`src/rtl/escalonador_ticks.sv`:
```
// Three-channel tick scheduler producing clock enables and square waves.
// Periods are reprogrammed at run time through a valid/ready config port.
module escalonador_ticks #(
  parameter int CNT_W  = 26,
  parameter int DEF_P0 = 50000000,
  parameter int DEF_P1 = 25000000,
  parameter int DEF_P2 = 250000
) (
  input  logic             clk,
  input  logic             reset,
  input  logic             enable,
  input  logic             cfg_valid,
  input  logic [1:0]       cfg_sel,
  input  logic [CNT_W-1:0] cfg_period,
  output logic             cfg_ready,
  output logic             cfg_err,
  output logic [2:0]       tick,
  output logic [2:0]       sq,
  output logic             running
);

  localparam logic [1:0] IDLE = 2'd0;
  localparam logic [1:0] RUN  = 2'd1;
  localparam logic [1:0] LOAD = 2'd2;

  localparam logic [CNT_W-1:0] MIN_P = CNT_W'(2);

  logic [1:0]       state;
  logic [1:0]       state_nx;
  logic             hs;
  logic             adv;
  logic [2:0]       wr;
  logic             bad_sel;
  logic [CNT_W-1:0] per_cl;

  assign cfg_ready = (state != LOAD);
  assign running   = (state == RUN);
  assign hs        = cfg_valid & cfg_ready;
  assign bad_sel   = (cfg_sel == 2'd3);

  // LOAD still counts: only the written channel is restarted.
  assign adv = enable & ((state == RUN) | (state == LOAD));

  assign per_cl = (cfg_period < MIN_P) ? MIN_P : cfg_period;

  always_comb begin
    state_nx = IDLE;
    if (hs) begin
      state_nx = LOAD;
    end else if (enable) begin
      state_nx = RUN;
    end
  end

  always_ff @(posedge clk) begin
    if (reset) begin
      state <= IDLE;
    end else begin
      state <= state_nx;
    end
  end

  always_ff @(posedge clk) begin
    if (reset) begin
      cfg_err <= 1'b0;
    end else if (hs & bad_sel) begin
      cfg_err <= 1'b1;
    end
  end

  for (genvar i = 0; i < 3; i++) begin : g_ch
    localparam logic [CNT_W-1:0] DEF =
      (i == 0) ? CNT_W'(DEF_P0) :
      (i == 1) ? CNT_W'(DEF_P1) :
                 CNT_W'(DEF_P2);

    logic [CNT_W-1:0] per_q;
    logic [CNT_W-1:0] cnt_q;
    logic             tick_q;
    logic             sq_q;
    logic             term;

    assign wr[i] = hs & (cfg_sel == 2'(i));
    assign term  = (cnt_q == per_q - CNT_W'(1));

    // A write at the terminal edge wins: restart, no tick, no toggle.
    always_ff @(posedge clk) begin
      if (reset) begin
        per_q  <= DEF;
        cnt_q  <= '0;
        tick_q <= 1'b0;
        sq_q   <= 1'b0;
      end else begin
        tick_q <= 1'b0;
        if (wr[i]) begin
          per_q <= per_cl;
          cnt_q <= '0;
        end else if (adv) begin
          if (term) begin
            cnt_q  <= '0;
            tick_q <= 1'b1;
            sq_q   <= ~sq_q;
          end else begin
            cnt_q <= cnt_q + CNT_W'(1);
          end
        end
      end
    end

    assign tick[i] = tick_q;
    assign sq[i]   = sq_q;
  end

endmodule

```
`config.mk`:
```
export PLATFORM = ihp-sg13g2
export DESIGN_NAME = escalonador_ticks
export DESIGN_NICKNAME = d
export VERILOG_FILES = /design/src/rtl/escalonador_ticks.sv
export SDC_FILE = /design/constraint.sdc
export NUM_CORES = 1
export LEC_CHECK = 0
export ABC_AREA = 0
export ABC_CLOCK_PERIOD_IN_PS = 1600
export BUFFER_PORTS_ARGS = -buffer_cell sg13g2_buf_2
export CAP_MARGIN = 20
export CELL_PAD_IN_SITES_DETAIL_PLACEMENT = 0
export CELL_PAD_IN_SITES_GLOBAL_PLACEMENT = 1
export CORE_MARGIN = 17
export CORE_UTILIZATION = 45
export CTS_CLUSTER_DIAMETER = 60
export DETAILED_ROUTE_END_ITERATION = 12
export HOLD_SLACK_MARGIN = 0.05
export MAX_ROUTING_LAYER = Metal4
export PLACE_DENSITY = 0.83
export SLEW_MARGIN = 0
export SYNTH_ARGS = -nofsm -noshare
export SYNTH_HDL_FRONTEND = slang
export SYNTH_SLANG_ARGS = --single-unit
```
`constraint.sdc`:
```
create_clock -name clk -period 1.6 [get_ports clk]
set_input_delay 0.32 -clock clk [delete_from_list [all_inputs] [get_ports clk]]
set_output_delay 0.32 -clock clk [all_outputs]
set_load 0.02 [all_outputs]
```
`ihp-sg13g2_excerpts/config.mk`:
```
# Excerpt of ihp-sg13g2/config.mk
# The design's config.mk overrides what is set with ?=.
export DONT_USE_CELLS += \
sg13g2_lgcp_1 \
sg13g2_sighold \
sg13g2_slgcp_1 \
sg13g2_dfrbp_2
export MIN_ROUTING_LAYER    ?= Metal2
export MAX_ROUTING_LAYER    ?= Metal5
```
`ihp-sg13g2_excerpts/tech.lef`:
```
# Excerpt of ihp-sg13g2/lef/sg13g2_tech.lef
LAYER Metal2
  TYPE ROUTING ;
  DIRECTION VERTICAL ;
  PITCH 0.48 ;
  WIDTH 0.20 ;
END Metal2
LAYER Metal3
  TYPE ROUTING ;
  DIRECTION HORIZONTAL ;
  PITCH 0.42 ;
  WIDTH 0.20 ;
END Metal3
LAYER Metal4
  TYPE ROUTING ;
  DIRECTION VERTICAL ;
  PITCH 0.48 ;
  WIDTH 0.20 ;
END Metal4
LAYER Metal5
  TYPE ROUTING ;
  DIRECTION HORIZONTAL ;
  PITCH 0.42 ;
  WIDTH 0.20 ;
END Metal5
# Excerpt of ihp-sg13g2/lef/sg13g2_stdcell.lef
SITE CoreSite
  CLASS CORE ;
  SIZE 0.48 BY 3.78 ;
END CoreSite
```
`ihp-sg13g2_excerpts/setRC.tcl`:
```
# Excerpt of ihp-sg13g2/setRC.tcl
# Resistance in kohm and capacitance in pF, per um of wire. Final timing uses extracted values instead.
set_layer_rc -layer Metal2 -resistance 2.53519E-03 -capacitance 1.69121E-04
set_layer_rc -layer Metal3 -resistance 1.54329E-03 -capacitance 1.82832E-04
set_layer_rc -layer Metal4 -resistance 6.31424E-04 -capacitance 1.66454E-04
set_layer_rc -layer Metal5 -resistance 6.84051E-04 -capacitance 8.57431E-05
set_wire_rc -signal -resistance 2.07259E-03 -capacitance 1.73072E-04
set_wire_rc -clock -resistance 2.48603E-03 -capacitance 1.44812E-04
```
`ihp-sg13g2_excerpts/cells.lib`:
```
/* An excerpt, not the whole library; the values are those that the flow read. Cells: for some kinds
   of gate, the type with the most instances after synthesis of the first run. It also covers part
   of the worst setup path after layout of the first run. Some of that path's arcs have their delay
   table, with only the index points near the path's slews and loads. The other tables are samples,
   cut to their first index points. Everything else is left out. */
/* ihp-sg13g2/lib/sg13g2_stdcell_typ_1p20V_25C.lib */
library (sg13g2_stdcell_typ_1p20V_25C) {
  delay_model : table_lookup;
  capacitive_load_unit (1,pf);
  leakage_power_unit : "1pW";
  time_unit : "1ns";
  voltage_unit : "1V";
  input_threshold_pct_fall : 50;
  input_threshold_pct_rise : 50;
  nom_temperature : 25;
  nom_voltage : 1.2;
  output_threshold_pct_fall : 50;
  output_threshold_pct_rise : 50;
  slew_lower_threshold_pct_fall : 20;
  slew_lower_threshold_pct_rise : 20;
  slew_upper_threshold_pct_fall : 80;
  slew_upper_threshold_pct_rise : 80;
  operating_conditions (sg13g2_stdcell_typ_1p20V_25C) {
    process : 1;
    temperature : 25;
    voltage : 1.2;
  }
  power_lut_template (POWER_7x7ds1) {
    variable_1 : input_transition_time;
    variable_2 : total_output_net_capacitance;
  }
  lu_table_template (TIMING_DELAY_7x7ds1) {
    variable_1 : input_net_transition;
    variable_2 : total_output_net_capacitance;
  }
  power_lut_template (passive_POWER_7x1ds1) {
    variable_1 : input_transition_time;
  }
  cell (sg13g2_a21oi_2) {
    area : 14.5152;
    pin (Y) {
      direction : "output";
      function : "!((A1*A2)+B1)";
      timing () {
        related_pin : "A2";
        timing_sense : negative_unate;
        timing_type : combinational;
        cell_rise (TIMING_DELAY_7x7ds1) {
          index_1 ("0.0186, 0.0966, 0.174");
          index_2 ("0.001, 0.0468, 0.078");
          values ( \
            "0.0509954, 0.185723, 0.276053", \
            "0.0785486, 0.218856, 0.309313", \
            "0.0945351, 0.246691, 0.338073" \
          );
        }
      }
    }
    pin (A1) {
      direction : "input";
      capacitance : 0.00581304;
    }
    pin (A2) {
      direction : "input";
      capacitance : 0.00608028;
    }
    pin (B1) {
      direction : "input";
      capacitance : 0.00564011;
    }
  }
  cell (sg13g2_and4_1) {
    area : 14.5152;
    pin (X) {
      direction : "output";
      function : "(A*B*C*D)";
      timing () {
        related_pin : "B";
        timing_sense : positive_unate;
        timing_type : combinational;
        cell_rise (TIMING_DELAY_7x7ds1) {
          index_1 ("0.0186, 0.0966, 0.174");
          index_2 ("0.001, 0.0234, 0.039");
          values ( \
            "0.127583, 0.210797, 0.255763", \
            "0.157046, 0.240545, 0.285983", \
            "0.18056, 0.26552, 0.311143" \
          );
        }
      }
    }
    pin (A) {
      direction : "input";
      capacitance : 0.00236977;
    }
    pin (B) {
      direction : "input";
      capacitance : 0.00249579;
    }
    pin (C) {
      direction : "input";
      capacitance : 0.00249119;
    }
    pin (D) {
      direction : "input";
      capacitance : 0.00249915;
    }
  }
  cell (sg13g2_buf_1) {
    area : 7.2576;
    cell_leakage_power : 110.317;
    pin (X) {
      direction : "output";
      function : "A";
      timing () {
        related_pin : "A";
        timing_sense : positive_unate;
        timing_type : combinational;
        cell_fall (TIMING_DELAY_7x7ds1) {
          index_1 ("0.0186, 0.0966");
          index_2 ("0.001, 0.0234");
          values ( \
            "0.0526983, 0.107891", \
            "0.0854813, 0.142136" \
          );
        }
      }
    }
    pin (A) {
      direction : "input";
      capacitance : 0.00226339;
    }
  }
  cell (sg13g2_dfrbpq_1) {
    area : 48.9888;
    cell_leakage_power : 510.516;
    pin (Q) {
      direction : "output";
      function : "IQ";
    }
    pin (CLK) {
      direction : "input";
      capacitance : 0.00276968;
      internal_power () {
        rise_power (passive_POWER_7x1ds1) {
          index_1 ("0.0186, 0.0966");
          values ( \
            "0.0110468, 0.0106605" \
          );
        }
      }
    }
    pin (D) {
      direction : "input";
      capacitance : 0.00141962;
    }
    pin (RESET_B) {
      direction : "input";
      capacitance : 0.00508666;
    }
    ff (IQ,IQN) {
      clear : "RESET_B'";
      clocked_on : "CLK";
      next_state : "D";
    }
  }
  cell (sg13g2_mux2_1) {
    area : 18.144;
    pin (X) {
      direction : "output";
      function : "(!S*A0)+(S*A1)";
      timing () {
        related_pin : "A0";
        timing_sense : positive_unate;
        timing_type : combinational;
        cell_rise (TIMING_DELAY_7x7ds1) {
          index_1 ("0.0186, 0.0966");
          index_2 ("0.001, 0.0234");
          values ( \
            "0.0777625, 0.147273", \
            "0.112718, 0.182556" \
          );
        }
      }
    }
    pin (A0) {
      direction : "input";
      capacitance : 0.00278055;
    }
    pin (A1) {
      direction : "input";
      capacitance : 0.00288461;
    }
    pin (S) {
      direction : "input";
      capacitance : 0.00505031;
    }
  }
  cell (sg13g2_nand2_1) {
    area : 7.2576;
    cell_leakage_power : 81.2456;
    pin (Y) {
      direction : "output";
      function : "!(A*B)";
    }
    pin (A) {
      direction : "input";
      capacitance : 0.00288593;
    }
    pin (B) {
      direction : "input";
      capacitance : 0.00297812;
    }
  }
  cell (sg13g2_nand4_1) {
    area : 10.8864;
    pin (Y) {
      direction : "output";
      function : "!(A*B*C*D)";
      timing () {
        related_pin : "D";
        timing_sense : negative_unate;
        timing_type : combinational;
        cell_fall (TIMING_DELAY_7x7ds1) {
          index_1 ("0.0186, 0.0966");
          index_2 ("0.001, 0.0234");
          values ( \
            "0.0829563, 0.26089", \
            "0.108794, 0.289985" \
          );
        }
      }
    }
    pin (A) {
      direction : "input";
      capacitance : 0.00287103;
    }
    pin (B) {
      direction : "input";
      capacitance : 0.00301034;
    }
    pin (C) {
      direction : "input";
      capacitance : 0.00302907;
    }
    pin (D) {
      direction : "input";
      capacitance : 0.00299934;
    }
  }
  cell (sg13g2_nor2_1) {
    area : 7.2576;
    cell_leakage_power : 82.9235;
    pin (Y) {
      direction : "output";
      function : "!(A+B)";
    }
    pin (A) {
      direction : "input";
      capacitance : 0.00304068;
    }
    pin (B) {
      direction : "input";
      capacitance : 0.00291906;
    }
  }
  cell (sg13g2_xnor2_1) {
    area : 14.5152;
    cell_leakage_power : 194.767;
    pin (Y) {
      direction : "output";
      function : "!(A^B)";
      internal_power () {
        related_pin : "B";
        rise_power (POWER_7x7ds1) {
          index_1 ("0.0186, 0.0966");
          index_2 ("0.001, 0.0234, 0.039");
          values ( \
            "0.00795466, 0.0079216, 0.00774113", \
            "0.00761747, 0.00777512, 0.00773681" \
          );
        }
      }
    }
    pin (A) {
      direction : "input";
      capacitance : 0.00562179;
    }
    pin (B) {
      direction : "input";
      capacitance : 0.00508831;
    }
  }
}
```
## Cells and area after synthesis of the first run, for the excerpt's cell types

Instances and area:

| cell type | count | total area (µm²) |
|---|---|---|
| dfrbpq_1 | 165 | 8083.2 |
| nand2_1 | 129 | 936.2 |
| nor2_1 | 92 | 667.7 |
| xnor2_1 | 85 | 1233.8 |
| buf_1 | 73 | 529.8 |
| mux2_1 | 47 | 852.8 |
| nand4_1 | 31 | 337.5 |
| and4_1 | 11 | 159.7 |
| other types (28) | 595 | 6368.2 |
| total | 1228 | 19168.8 |

## Cell delays on the worst setup path of the routed design of the first run

Loads are pin plus wire capacitance. Wire resistance can move a delay away from a plain table lookup.

| launch | value |
|---|---|
| path kind | register -> register |
| clock arrival at the launching flip-flop | 0.3679 ns |

Arc by arc:

| cell type | arc | edge in and out | input wire delay (ns) | input transition (ns) | fanout | load (pF) | arc delay (ns) |
|---|---|---|---|---|---|---|---|
| dfrbpq_2 | CLK to Q | rise to fall | 0.0000 | 0.0252 | 2 | 0.0118 | 0.1846 |
| or4_1 | A to X | fall to fall | 0.0002 | 0.0315 | 3 | 0.0202 | 0.2647 |
| buf_2 | A to X | fall to fall | 0.0006 | 0.1009 | 4 | 0.0174 | 0.1210 |
| buf_1 | A to X | fall to fall | 0.0002 | 0.0404 | 1 | 0.0081 | 0.0794 |
| nor4_2 | A to Y | fall to rise | 0.0001 | 0.0345 | 3 | 0.0177 | 0.2164 |
| xnor2_1 | A to Y | rise to rise | 0.0002 | 0.2015 | 1 | 0.0040 | 0.1398 |
| mux2_1 | A0 to X | rise to rise | 0.0000 | 0.0802 | 2 | 0.0101 | 0.1337 |
| and4_1 | B to X | rise to rise | 0.0001 | 0.0579 | 1 | 0.0044 | 0.1552 |
| nand4_1 | D to Y | rise to fall | 0.0000 | 0.0458 | 2 | 0.0073 | 0.1422 |
| buf_2 | A to X | fall to fall | 0.0001 | 0.1355 | 2 | 0.0110 | 0.1232 |
| or3_1 | A to X | fall to fall | 0.0001 | 0.0332 | 1 | 0.0086 | 0.1634 |
| a21oi_2 | A2 to Y | fall to rise | 0.0001 | 0.0498 | 1 | 0.0042 | 0.0715 |

| at the end point | value |
|---|---|
| data arrival time | 2.1647 ns |
| data required time | 1.8467 ns |
| setup slack | -0.3180 ns |

==> results.tsv, run 1 <==
stage	metric	value	unit
pwr	power-per-cell-area	429	nW/µm²
sta	fin_tns_setup	-15.92	ns
sta	drv_slew	0	
setup_path	reg2regPathDepth	11	
final_layout	fillers	2247	
hold_path	hp-class	in -> reg	
synth	synthTopCellsByCount	dfrbpq_1 (165), nand2_1 (129), nor2_1 (92), xnor2_1 (85), nor3_1 (77)	
outcome	status	finished, violations left	
die	dieArea	57800	µm²
pwr	switching_power	1.85	mW
setup_path	reg2reg_to	g_ch[1].sq_q$_SDFFE_PP0P_	
global_route	grt_pass1_vias	9934	
cts	tritoncts	done	
synth	synth.top_cell.area_share	42.2	%
die	dieWidth	240	µm
die	nWellTaps	0	
sta	layout_setup_ws	-0.318	ns
detailed_routing	wl	40900	µm
final_layout	final_net_count	1758	
pwr	power	10.7	mW
detailed_routing	vias	9628	
pwr	p_int	8.86	mW
synth	seq_area_frac_synth	42.2	%
cts	clkTransAtPathRegs	0.03	ns
synth	avgSynthCellArea	15.6	µm²
cts	clockBufferDepth	3	
final_layout	area_delta_synth_final	30.4	%
placed_design	portBuffers	40	
synth	yosysMostFrequentCell	dfrbpq_1	
global_route	grt_pass1_wl	64200	µm
synth	synth.area.top_cells	dfrbpq_1 (42%), xnor2_1 (6.4%), nand2_1 (4.9%)	
setup_path	cp.required	1.85	ns
detailed_routing	wl_per_cell	23.7	µm
sta	fin_crit	1.92	ns
pwr	switching_share	17.3	%
synth	synth_top_area_cell	dfrbpq_1	
pwr	leakagePower	1210	nW
detailed_routing	vias_per_cell	5.57	
synth	yosysWarnings	1	
setup_path	critPathCapture	g_ch[1].sq_q$_SDFFE_PP0P_	
die	rows	54	
cts	cts_max_level	5	
setup_path	startpoint_type	flip-flop	
setup_path	cp-startpoint	g_ch[1].per_q[3]$_SDFFE_PP0P_	
sta	whs	0.145	ns
sta	fin_crit_sh	120	%
cts	numCtsBuffers	49	
global_route	grt_use_total	13.0	%
sta	hold_viol	0	
global_route	grt_overflow	0	
cts	cts_root_buf	buf_8	
synth	ys_seq_elements	165	
die	core	42000	µm²
synth	syn_inst	1228	
sta	fin_worst_skew	0.00788	ns
cts	clk_latency	0.38	ns
sta	slew_headroom	85.0	%
sta	rsz0062_at_grt	yes	
setup_path	reg2reg_from	g_ch[1].per_q[3]$_SDFFE_PP0P_	
detailed_routing	antenna_left	0	
setup_path	crit_type	reg -> reg	
die	io_pins	41	
final_layout	num_antenna_cells	0	
detailed_routing	drtIter0Drc	501	
global_route	grt_max_degree	17	
run	cap_violations	0	
cts	holdBufCountCts	0	
die	start_util	45.6	%
detailed_routing	drtPass1Iterations	4	
setup_path	cp-end-kind	flip-flop	
detailed_routing	route.detailed.drc	0	
hold_path	holdPathStages	2	
setup_path	worstPathMaxFanout	4	
sta	tightest_slew	0.376	ns
placed_design	hpwl	31900	µm
synth	ys_types	36	
synth	synth_area	19200	µm²
pwr	pwr-share-clk	41.0	%
cts	clkSinkCount	165	
sta	fmax	521	MHz
pwr	pwr-share-comb	6.7	%
outcome	violations	max-fanout violations, negative setup slack	
placed_design	gp_congestion	0.564	
sta	setup_violations	83	
setup_path	worst_ep_arrival_time	2.16	ns
synth	synth-main-ff-cell	dfrbpq_1	
pwr	seqPwrFrac	52.3	%
sta	drv_fanout	1	
setup_path	rrSetupSlack	-0.32	ns
final_layout	drive_above_1_share	16.8	%
global_route	antenna_found_initial	0	
die	die_h	240	µm
pwr	ir_drop	9680	µV
[layout make-up]
| cell class | count | area (µm²) | area share [%] |
|---|---|---|---|
| Clock buffer | 50 | 1510 | 6.05 |
| Timing Repair Buffer | 389 | 3600 | 14.4 |
| Clock inverter | 5 | 27.2 | 0.109 |
| Multi-Input combinational cell | 903 | 10300 | 41.1 |
| Inverter | 53 | 288 | 1.15 |
| Tie cell | 165 | 1200 | 4.79 |
| Sequential cell | 165 | 8090 | 32.4 |
[how the worst min path moves through the flow]
| stage | from | to | slack (ns) |
|---|---|---|---|
| floorplan | g_ch[2].per_q[25]$_SDFFE_PP0P_ | g_ch[2].per_q[25]$_SDFFE_PP0P_ | 0.29 |
| global placement | cfg_err$_SDFFE_PP0P_ | cfg_err$_SDFFE_PP0P_ | 0.29 |
| detailed placement | cfg_err$_SDFFE_PP0P_ | cfg_err$_SDFFE_PP0P_ | 0.30 |
| CTS | reset | g_ch[1].per_q[8]$_SDFFE_PP0P_ | 0.12 |
| global route | reset | g_ch[1].per_q[8]$_SDFFE_PP0P_ | 0.12 |
| finish | reset | g_ch[1].per_q[8]$_SDFFE_PP0P_ | 0.15 |
[critical path, cell delays in order, from the launching register on]
cell and delay, ns:
dfrbpq_2 0.18, or4_1 0.26, buf_2 0.12, buf_1 0.08
nor4_2 0.22, xnor2_1 0.14, mux2_1 0.13, and4_1 0.16
nand4_1 0.14, buf_2 0.12, or3_1 0.16, a21oi_2 0.07
[state kept, by name (all words and copies together) (netlist names)]
register and flops:
g_ch.cnt_q 78, g_ch.tick_q 3, g_ch.sq_q 3, cfg_err 1, state 2, g_ch.per_q 78
[stage by stage]
| stage | setup slack [ns] | instances | cell area (µm²) | utilization [%] |
|---|---|---|---|---|
| 5_1_grt | -0.413 | 1730 | 25000 | 59.4 |
| 3_3_place_gp | -0.366 | 1637 | 22300 | 53.0 |
| 6_report | -0.318 | 1730 | 25000 | 59.4 |
| 2_1_floorplan | -0.133 | 1392 | 20600 | - |
| 3_5_place_dp | -0.410 | 1637 | 22300 | 53.0 |
| 4_1_cts | -0.239 | 1714 | 24600 | 58.4 |
[kinds of logic (layout without fill, tap and decap cells)]
logic type	Yosys count	count (layout)	synth area share, %
DFF	165	165	42.2
other	1	165	0.0379
buffers and inverters	159	497	7.02
xor gates and xnor gates	138	138	10.4
muxes	50	50	5.05
and+or+nand+nor	599	599	29.4
AOI/OAI and AO/OA	116	116	5.90
[metal layers]
metal	up-vias	GRT usage, %	wire (µm)
Metal1	5139	-	-
Metal2	4295	24.7	23100
Metal3	194	14.0	16600
Metal4	0	0.0302	1210
Metal5	-	-	0
[power by group through the flow]
stage | clock [mW] | sequential, mW | combinational, mW
3_3_place_gp | 0 | 5.65 | 0.623
3_5_place_dp | 0 | 5.65 | 0.632
5_1_grt | 4.64 | 5.61 | 0.784
4_1_cts | 4.45 | 5.60 | 0.679
2_1_floorplan | 0 | 5.65 | 0.411
6_report | 4.39 | 5.61 | 0.718
[cells in the final DEF (no fill, tap or decap), types with 2 or more instances in the layout]
cell / instances
buf_1: 280
tiehi: 165
dfrbpq_1: 159
nand2_1: 123
xnor2_1: 85
buf_2: 81
a21oi_1: 61
inv_1: 58
nor2_1: 57
nor2_2: 55
xor2_1: 53
buf_8: 52
mux2_1: 47
nor3_1: 46
or2_1: 40
nand3_1: 39
nor3_2: 33
nand4_1: 31
o21ai_1: 28
nor4_1: 26
buf_16: 24
nor4_2: 22
and3_1: 20
nand2b_1: 17
nor2b_1: 17
or3_1: 17
and2_1: 16
or4_1: 12
and4_1: 11
a221oi_1: 8
a22oi_1: 8
nand3b_1: 7
nand2_2: 7
a21o_1: 6
dfrbpq_2: 6
a21oi_2: 5
mux4_1: 3
buf_4: 2
[timing repair]
item                       CTS  global route
gates cloned                 0             0
pin swaps                   57            52
setup endpoints to repair   84            84
gates resized for setup     64            45
setup buffers               24            19
No activity file was read; power rests on OpenSTA's default activity.
==> run 2, diff against run 1 <==
Settings changed: ABC_AREA 0 to 1, CORE_UTILIZATION 45 to 44.
==> run 2 against run 1 <==
Net effect:
- the flow still finishes with violations (max-fanout violations, negative setup slack)
- die area is 7.0% lower
- clock power hardly changed
- area after synthesis is 10% lower
- sequential share of layout area is 1.2 points higher
- routed wire length is 13% lower
- register-to-register slack worse by 0.63 ns
- count of clock-buffer cells in the layout is 1 higher
- combinational power is 11% lower
- sequential power hardly changed
- critical path type unchanged
- largest power group unchanged
==> results.tsv, run 2 <==
stage	metric	value	unit
die	start_util	45.3	%
pwr	pwr-share-clk	41.3	%
hold_path	hp-class	in -> reg	
synth	avgSynthCellArea	14.1	µm²
synth	synth_top_area_cell	dfrbpq_1	
final_layout	regArea	8100	µm²
detailed_routing	wl	35600	µm
setup_path	cp_num_buf_inv	7	
die	nWellTaps	0	
final_layout	final_cell_mix	buf_1 (358), nand2_1 (278), inv_1 (177)	
global_route	grt_overflow	0	
final_layout	fillers	2028	
detailed_routing	drtIter0Drc	393	
global_route	grt_use_total	12.3	%
cts	clkTransAtPathRegs	0.03	ns
sta	hold_viol	0	
final_layout	num_antenna_cells	0	
cts	clockBufferDepth	3	
pwr	switching_power	1.79	mW
placed_design	dpl_cell_area	21100	µm²
detailed_routing	antenna_left	0	
detailed_routing	wl_metal2	20800	µm
setup_path	crit_top_cell	nand3_1	
global_route	grt_pass1_wl	57600	µm
pwr	power-per-cell-area	441	nW/µm²
setup_path	critical_path.cell_chain	nor2_2 -> nand4_1 -> nor3_2 -> nand4_1 -> nor3_2 -> nand4_1 -> buf_2 -> nor2_2 -> nand3_1 -> buf_1 -> buf_1 -> buf_1 -> buf_1 -> nand3_1 -> nand2_1 -> nand3_1 -> nor3_2 -> nand3_1 -> nor3_2 -> nand3_1 -> nand2_2 -> buf_8 -> buf_16 -> nor3_1	
synth	ys_types	31	
final_layout	multi_input_area	8220	µm²
pwr	pwr-share-comb	6.0	%
cts	cts_root_buf	buf_8	
die	die_h	232	µm
sta	tightest_slew	0.231	ns
sta	slew_headroom	90.8	%
die	core	38000	µm²
outcome	status	finished, violations left	
setup_path	crit_type	reg -> reg	
sta	drv_slew	0	
sta	fin_crit_sh	159	%
pwr	seqPwrFrac	52.7	%
detailed_routing	vias_per_cell	4.89	
sta	setup_violations	84	
setup_path	cp-end-kind	flip-flop	
synth	seq_area_frac_synth	47.0	%
final_layout	largest_registers	g_ch.cnt_q: 78 flops, g_ch.per_q: 78 flops	
final_layout	design_area	24100	µm²
detailed_routing	drtPass1Iterations	5	
pwr	leakagePower	999	nW
final_layout	drive_above_1_share	16.9	%
setup_path	worst_ep_arrival_time	2.79	ns
die	rows	51	
detailed_routing	route.detailed.drc	0	
synth	yosysWarnings	1	
detailed_routing	vias	9125	
sta	drv_fanout	1	
synth	syn_inst	1224	
pwr	p_int	8.83	mW
die	io_pins	41	
die	dieWidth	232	µm
synth	synth-main-ff-cell	dfrbpq_1	
setup_path	cp.required	1.84	ns
synth	yosysMostFrequentCell	nand2_1	
die	dieArea	53700	µm²
setup_path	startpoint_type	flip-flop	
sta	rsz0062_at_grt	yes	
setup_path	worstPathMaxFanout	8	
pwr	switching_share	16.9	%
placed_design	hpwl	26900	µm
final_layout	final_net_count	1892	
cts	numCtsBuffers	49	
outcome	violations	max-fanout violations, negative setup slack	
global_route	grt_max_degree	17	
sta	layout_setup_ws	-0.950	ns
detailed_routing	wl_metal3	13800	µm
setup_path	critical-path-max-stage-delay	0.19	ns
cts	holdBufCountCts	0	
sta	fmax	392	MHz
synth	synth_area	17200	µm²
placed_design	gp_congestion	0.593	
final_layout	utilization	63.4	%
cts	tritoncts	done	
run	cap_violations	0	
cts	clk_latency	0.37	ns
sta	fin_worst_skew	0.00587	ns
final_layout	layout_commonest_cell	buf_1	
global_route	antenna_found_initial	0	
sta	fin_crit	2.55	ns
setup_path	cp_top_family	simple AND/OR/NAND/NOR gates	
final_layout	area_delta_synth_final	40.1	%
global_route	grt_pass1_vias	9291	
synth	synth.area.top_cells	dfrbpq_1 (47%), nand2_1 (12%), inv_1 (5.4%)	
setup_path	crit_path_top_delay_cell	dfrbpq_2	
cts	cts_max_level	5	
synth	ys_seq_elements	165	
synth	synthTopCellsByCount	nand2_1 (294), inv_1 (172), dfrbpq_1 (165), nor2_1 (123), nand3_1 (73)	
detailed_routing	wl_metal4	1090	µm
cts	clkSinkCount	165	
pwr	ir_drop	16000	µV
synth	synth.top_cell.area_share	47.0	%
detailed_routing	wl_per_cell	19.1	µm
placed_design	portBuffers	40	
==> run 2: area by class of cell <==
cell class / count / share of cell area, %
repair buffers: 459 / 16.9
multi-input cells: 845 / 34.1
clock buffers: 51 / 6.30
flip-flops and latches: 165 / 33.6
clock inverters: 5 / 0.113
inverters: 175 / 4.03
tie cells: 165 / 4.97
==> run 2: timing repair <==
item                                    4_1_cts  5_1_grt
endpoints found under the setup margin       84      125
pin swaps                                    10        7
gates resized for setup                      65       52
setup buffers                                86       16
endpoints found under the hold margin         0        0
==> run 2: cell families (layout without fill, tap and decap cells) <==
logic type                after synthesis  count (layout)  share of synthesized area (%)
and+or+nand+nor                       676             676                           33.2
other                                   1             165                         0.0422
xor gates and xnor gates               66              66                           5.57
buffers and inverters                 213             690                           8.48
DFF                                   165             165                           47.0
AOI/OAI and AO/OA                     103             103                           5.75
==> run 2: power by group through the flow <==
stage / combinational, mW / sequential, mW / clock, mW
global route: 0.713 / 5.61 / 4.64
floorplan: 0.345 / 5.65 / 0
CTS: 0.602 / 5.60 / 4.44
finish: 0.641 / 5.60 / 4.39
global placement: 0.534 / 5.65 / 0
detailed placement: 0.542 / 5.65 / 0
==> run 2: path summary, 6_finish.rpt <==
| check | depth (start not counted) | to | start | slack, ns |
|---|---|---|---|---|
| worst max-delay path | 24 | g_ch[0].cnt_q[21]$_SDFFE_PP0P_ | g_ch[0].per_q[0]$_SDFFE_PP0P_ | -0.95 |
| worst min-delay path | 3 | g_ch[2].per_q[24]$_SDFFE_PP0P_ | cfg_period[24] | 0.13 |
| worst max register to register | 24 | g_ch[0].cnt_q[21]$_SDFFE_PP0P_ | g_ch[0].per_q[0]$_SDFFE_PP0P_ | -0.95 |
| worst min register to register | 2 | cfg_err$_SDFFE_PP0P_ | cfg_err$_SDFFE_PP0P_ | 0.30 |
==> run 2: metrics by stage <==
stage | power, mW | setup WS, ns | setup TNS [ns] | hold slack, ns | instances
after floorplan | 5.99 | -0.802 | -62.79 | 0.268 | 1388
after global placement | 6.18 | -0.966 | -71.36 | 0.285 | 1718
after detailed placement | 6.19 | -1.02 | -74.66 | 0.289 | 1719
after CTS | 10.6 | -0.953 | -71.58 | 0.106 | 1858
after global routing | 11.0 | -1.22 | -95.66 | 0.104 | 1865
final | 10.6 | -0.950 | -71.25 | 0.135 | 1865
==> run 2: tightest hold or removal path, stage by stage <==
cell,delay (ns)
buf_2,0.07
nand2_1,0.04
o21ai_1,0.04
==> run 2: layer usage <==
metal	GRT usage [%]	share of wire, %	vias up
Metal1	-	-	5151
Metal2	23.7	58	3791
Metal3	12.9	39	183
Metal4	0.251	3.1	0
Metal5	-	0	-
==> run 3, diff against run 2 <==
Settings changed: ABC_AREA 1 to 0, ABC_CLOCK_PERIOD_IN_PS 1600 to 2200, CORE_UTILIZATION 44 to 45.
Clock period 1.6 ns to 2.2 ns, I/O delays scaled along.
==> run 3 against run 2 <==
Net effect:
- the run ends with max-fanout violations unresolved
- die area up 7.6%
- register-to-register slack improved by 1.1 ns
- worst hold slack better by 0.15 ns
- clock power decreased by 28%
- power shrank 28%
- via count down 5.9%
- routed wire length increased by 2.0%
- non-clock buffer count decreased by 327
==> results.tsv, run 3 (same netlist as run 1, synthesis figures left out) <==
stage	metric	value	unit
outcome	status	finished, violations left	
outcome	violations	max-fanout violations	
setup_path	rrSetupSlack	0.13	ns
global_route	grt_overflow	0	
cts	cts_max_level	5	
cts	holdBufCountCts	0	
cts	clockBufferDepth	3	
pwr	pwr-share-clk	41.6	%
die	io_pins	41	
cts	clk_latency	0.37	ns
detailed_routing	drtIter0Drc	430	
setup_path	reg2reg_from	g_ch[0].per_q[1]$_SDFFE_PP0P_	
global_route	grt_max_degree	17	
sta	whs	0.285	ns
hold_path	hold_end	state[0]$_SDFF_PP0_	
global_route	grt_use_total	11.6	%
sta	fin_crit	2.07	ns
sta	slew_headroom	84.6	%
pwr	seqPwrFrac	53.5	%
pwr	ir_drop	11000	µV
placed_design	gp_congestion	0.572	
pwr	p_int	6.36	mW
final_layout	num_antenna_cells	0	
final_layout	fillers	2422	
final_layout	final_net_count	1501	
global_route	antenna_found_initial	0	
die	dieWidth	240	µm
die	dieArea	57800	µm²
detailed_routing	route.detailed.drc	0	
pwr	switching_share	17.0	%
die	rows	54	
placed_design	hpwl	28400	µm
setup_path	worst_ep_arrival_time	2.32	ns
setup_path	critical_path.cell_chain	or4_1 -> or3_2 -> o21ai_1 -> nand4_1 -> a221oi_1 -> buf_2 -> nand4_1 -> nand2_1 -> buf_2 -> buf_1 -> nor2_1	
detailed_routing	drtPass1Iterations	4	
final_layout	regArea	8080	µm²
setup_path	reg2reg_to	g_ch[0].cnt_q[14]$_SDFFE_PP0P_	
die	nWellTaps	0	
sta	fin_worst_skew	0.00677	ns
final_layout	area_delta_synth_final	14.3	%
sta	tightest_slew	0.387	ns
detailed_routing	vias_per_cell	5.83	
run	cap_violations	0	
pwr	leakagePower	1350	nW
die	die_h	240	µm
detailed_routing	antenna_left	0	
cts	tritoncts	done	
pwr	power-per-cell-area	350	nW/µm²
setup_path	critical-path-max-stage-delay	0.29	ns
cts	cts_root_buf	buf_8	
placed_design	portBuffers	40	
die	start_util	45.6	%
pwr	pwr-share-comb	4.9	%
sta	fmax	483	MHz
pwr	switching_power	1.30	mW
setup_path	cp_num_buf_inv	3	
sta	drv_slew	0	
cts	clkTransAtPathRegs	0.03	ns
sta	hold_viol	0	
final_layout	final_cell_mix	dfrbpq_1 (165), tiehi (165), nand2_1 (129)	
detailed_routing	wl_per_cell	24.7	µm
setup_path	cp_top_family	simple AND/OR/NAND/NOR gates	
sta	fin_tns_setup	0	ns
cts	clkSinkCount	165	
final_layout	largest_registers	g_ch.cnt_q: 78 flops, g_ch.per_q: 78 flops	
hold_path	hp-class	in -> reg	
sta	drv_fanout	1	
setup_path	reg2regPathDepth	11	
sta	rsz0062_at_grt	no	
setup_path	cp-end-kind	flip-flop	
global_route	grt_pass1_wl	57000	µm
final_layout	drive_above_1_share	9.17	%
detailed_routing	vias	8583	
sta	fin_crit_sh	94.2	%
setup_path	startpoint_type	flip-flop	
sta	setup_violations	0	
global_route	grt_pass1_vias	8601	
detailed_routing	wl	36300	µm
setup_path	crit_type	reg -> reg	
setup_path	cp.required	2.45	ns
hold_path	holdPathStages	3	
hold_path	min_from	enable	
final_layout	multi_input_area	9740	µm²
die	core	42000	µm²
setup_path	crit_path_top_delay_cell	or4_1	
cts	numCtsBuffers	49	
pwr	power	7.66	mW
setup_path	worstPathMaxFanout	8	
-- run 3: how the worst max path moves through the flow --
stage | startpoint | cells past startpoint | end | slack (ns)
global placement | state[0]$_SDFF_PP0_ | 8 | g_ch[0].cnt_q[25]$_SDFFE_PP0P_ | 0.10
detailed placement | g_ch[0].per_q[0]$_SDFFE_PP0P_ | 10 | g_ch[0].cnt_q[3]$_SDFFE_PP0P_ | 0.01
CTS | g_ch[0].per_q[0]$_SDFFE_PP0P_ | 10 | g_ch[0].cnt_q[7]$_SDFFE_PP0P_ | 0.01
global route | g_ch[0].per_q[1]$_SDFFE_PP0P_ | 11 | g_ch[0].cnt_q[14]$_SDFFE_PP0P_ | 0.009
finish | g_ch[0].per_q[1]$_SDFFE_PP0P_ | 11 | g_ch[0].cnt_q[14]$_SDFFE_PP0P_ | 0.13
floorplan | g_ch[1].per_q[1]$_SDFFE_PP0P_ | 13 | g_ch[1].cnt_q[15]$_SDFFE_PP0P_ | 0.39
-- run 3: routing by layer --
layer   routed length (µm)  share of wire, %  global-route usage [%]  up-vias
Metal3               15700                43                    13.1      174
Metal1                   -                 -                       -     4613
Metal5                   0                 0                       -        -
Metal2               19400                53                    21.4     3796
Metal4                1210               3.3                   0.113        0
-- run 3: worst reg2reg max path: cells and delay by family (launching register included) --
kind	cells	stage delay, ns
and+or+nand+nor	6	1.00
AOI/OAI and AO/OA	2	0.29
DFF	1	0.22
buffers and inverters	3	0.43
-- run 3: power groups by stage --
stage	Sequential (mW)	Clock (mW)	Combinational [mW]
global route	4.10	3.36	0.420
floorplan	4.11	0	0.284
global placement	4.13	0	0.360
detailed placement	4.13	0	0.365
CTS	4.10	3.21	0.367
finish	4.10	3.18	0.378
-- run 3: area by class of cell --
type	count	share of cell area, %
multi-input cells	903	44.5
clock buffers	49	6.87
tie cells	165	5.47
repair buffers	132	4.86
inverters	53	1.32
flip-flops and latches	165	36.9
clock inverters	5	0.124
-- run 3: metrics by stage --
step	util [%]	area (µm²)	cells	worst slack (ns)
2_1_floorplan	-	20400	1392	0.394
3_3_place_gp	48.2	20200	1403	0.101
3_5_place_dp	48.2	20200	1403	0.0138
4_1_cts	51.8	21800	1457	0.0133
5_1_grt	52.1	21900	1472	0.00920
6_report	52.1	21900	1472	0.128
-- run 3: repair_timing --
| item | CTS | global route |
|---|---|---|
| setup buffers | 0 | 15 |
| endpoints found under the setup margin | 0 | 58 |
| resized for setup | 0 | 3 |
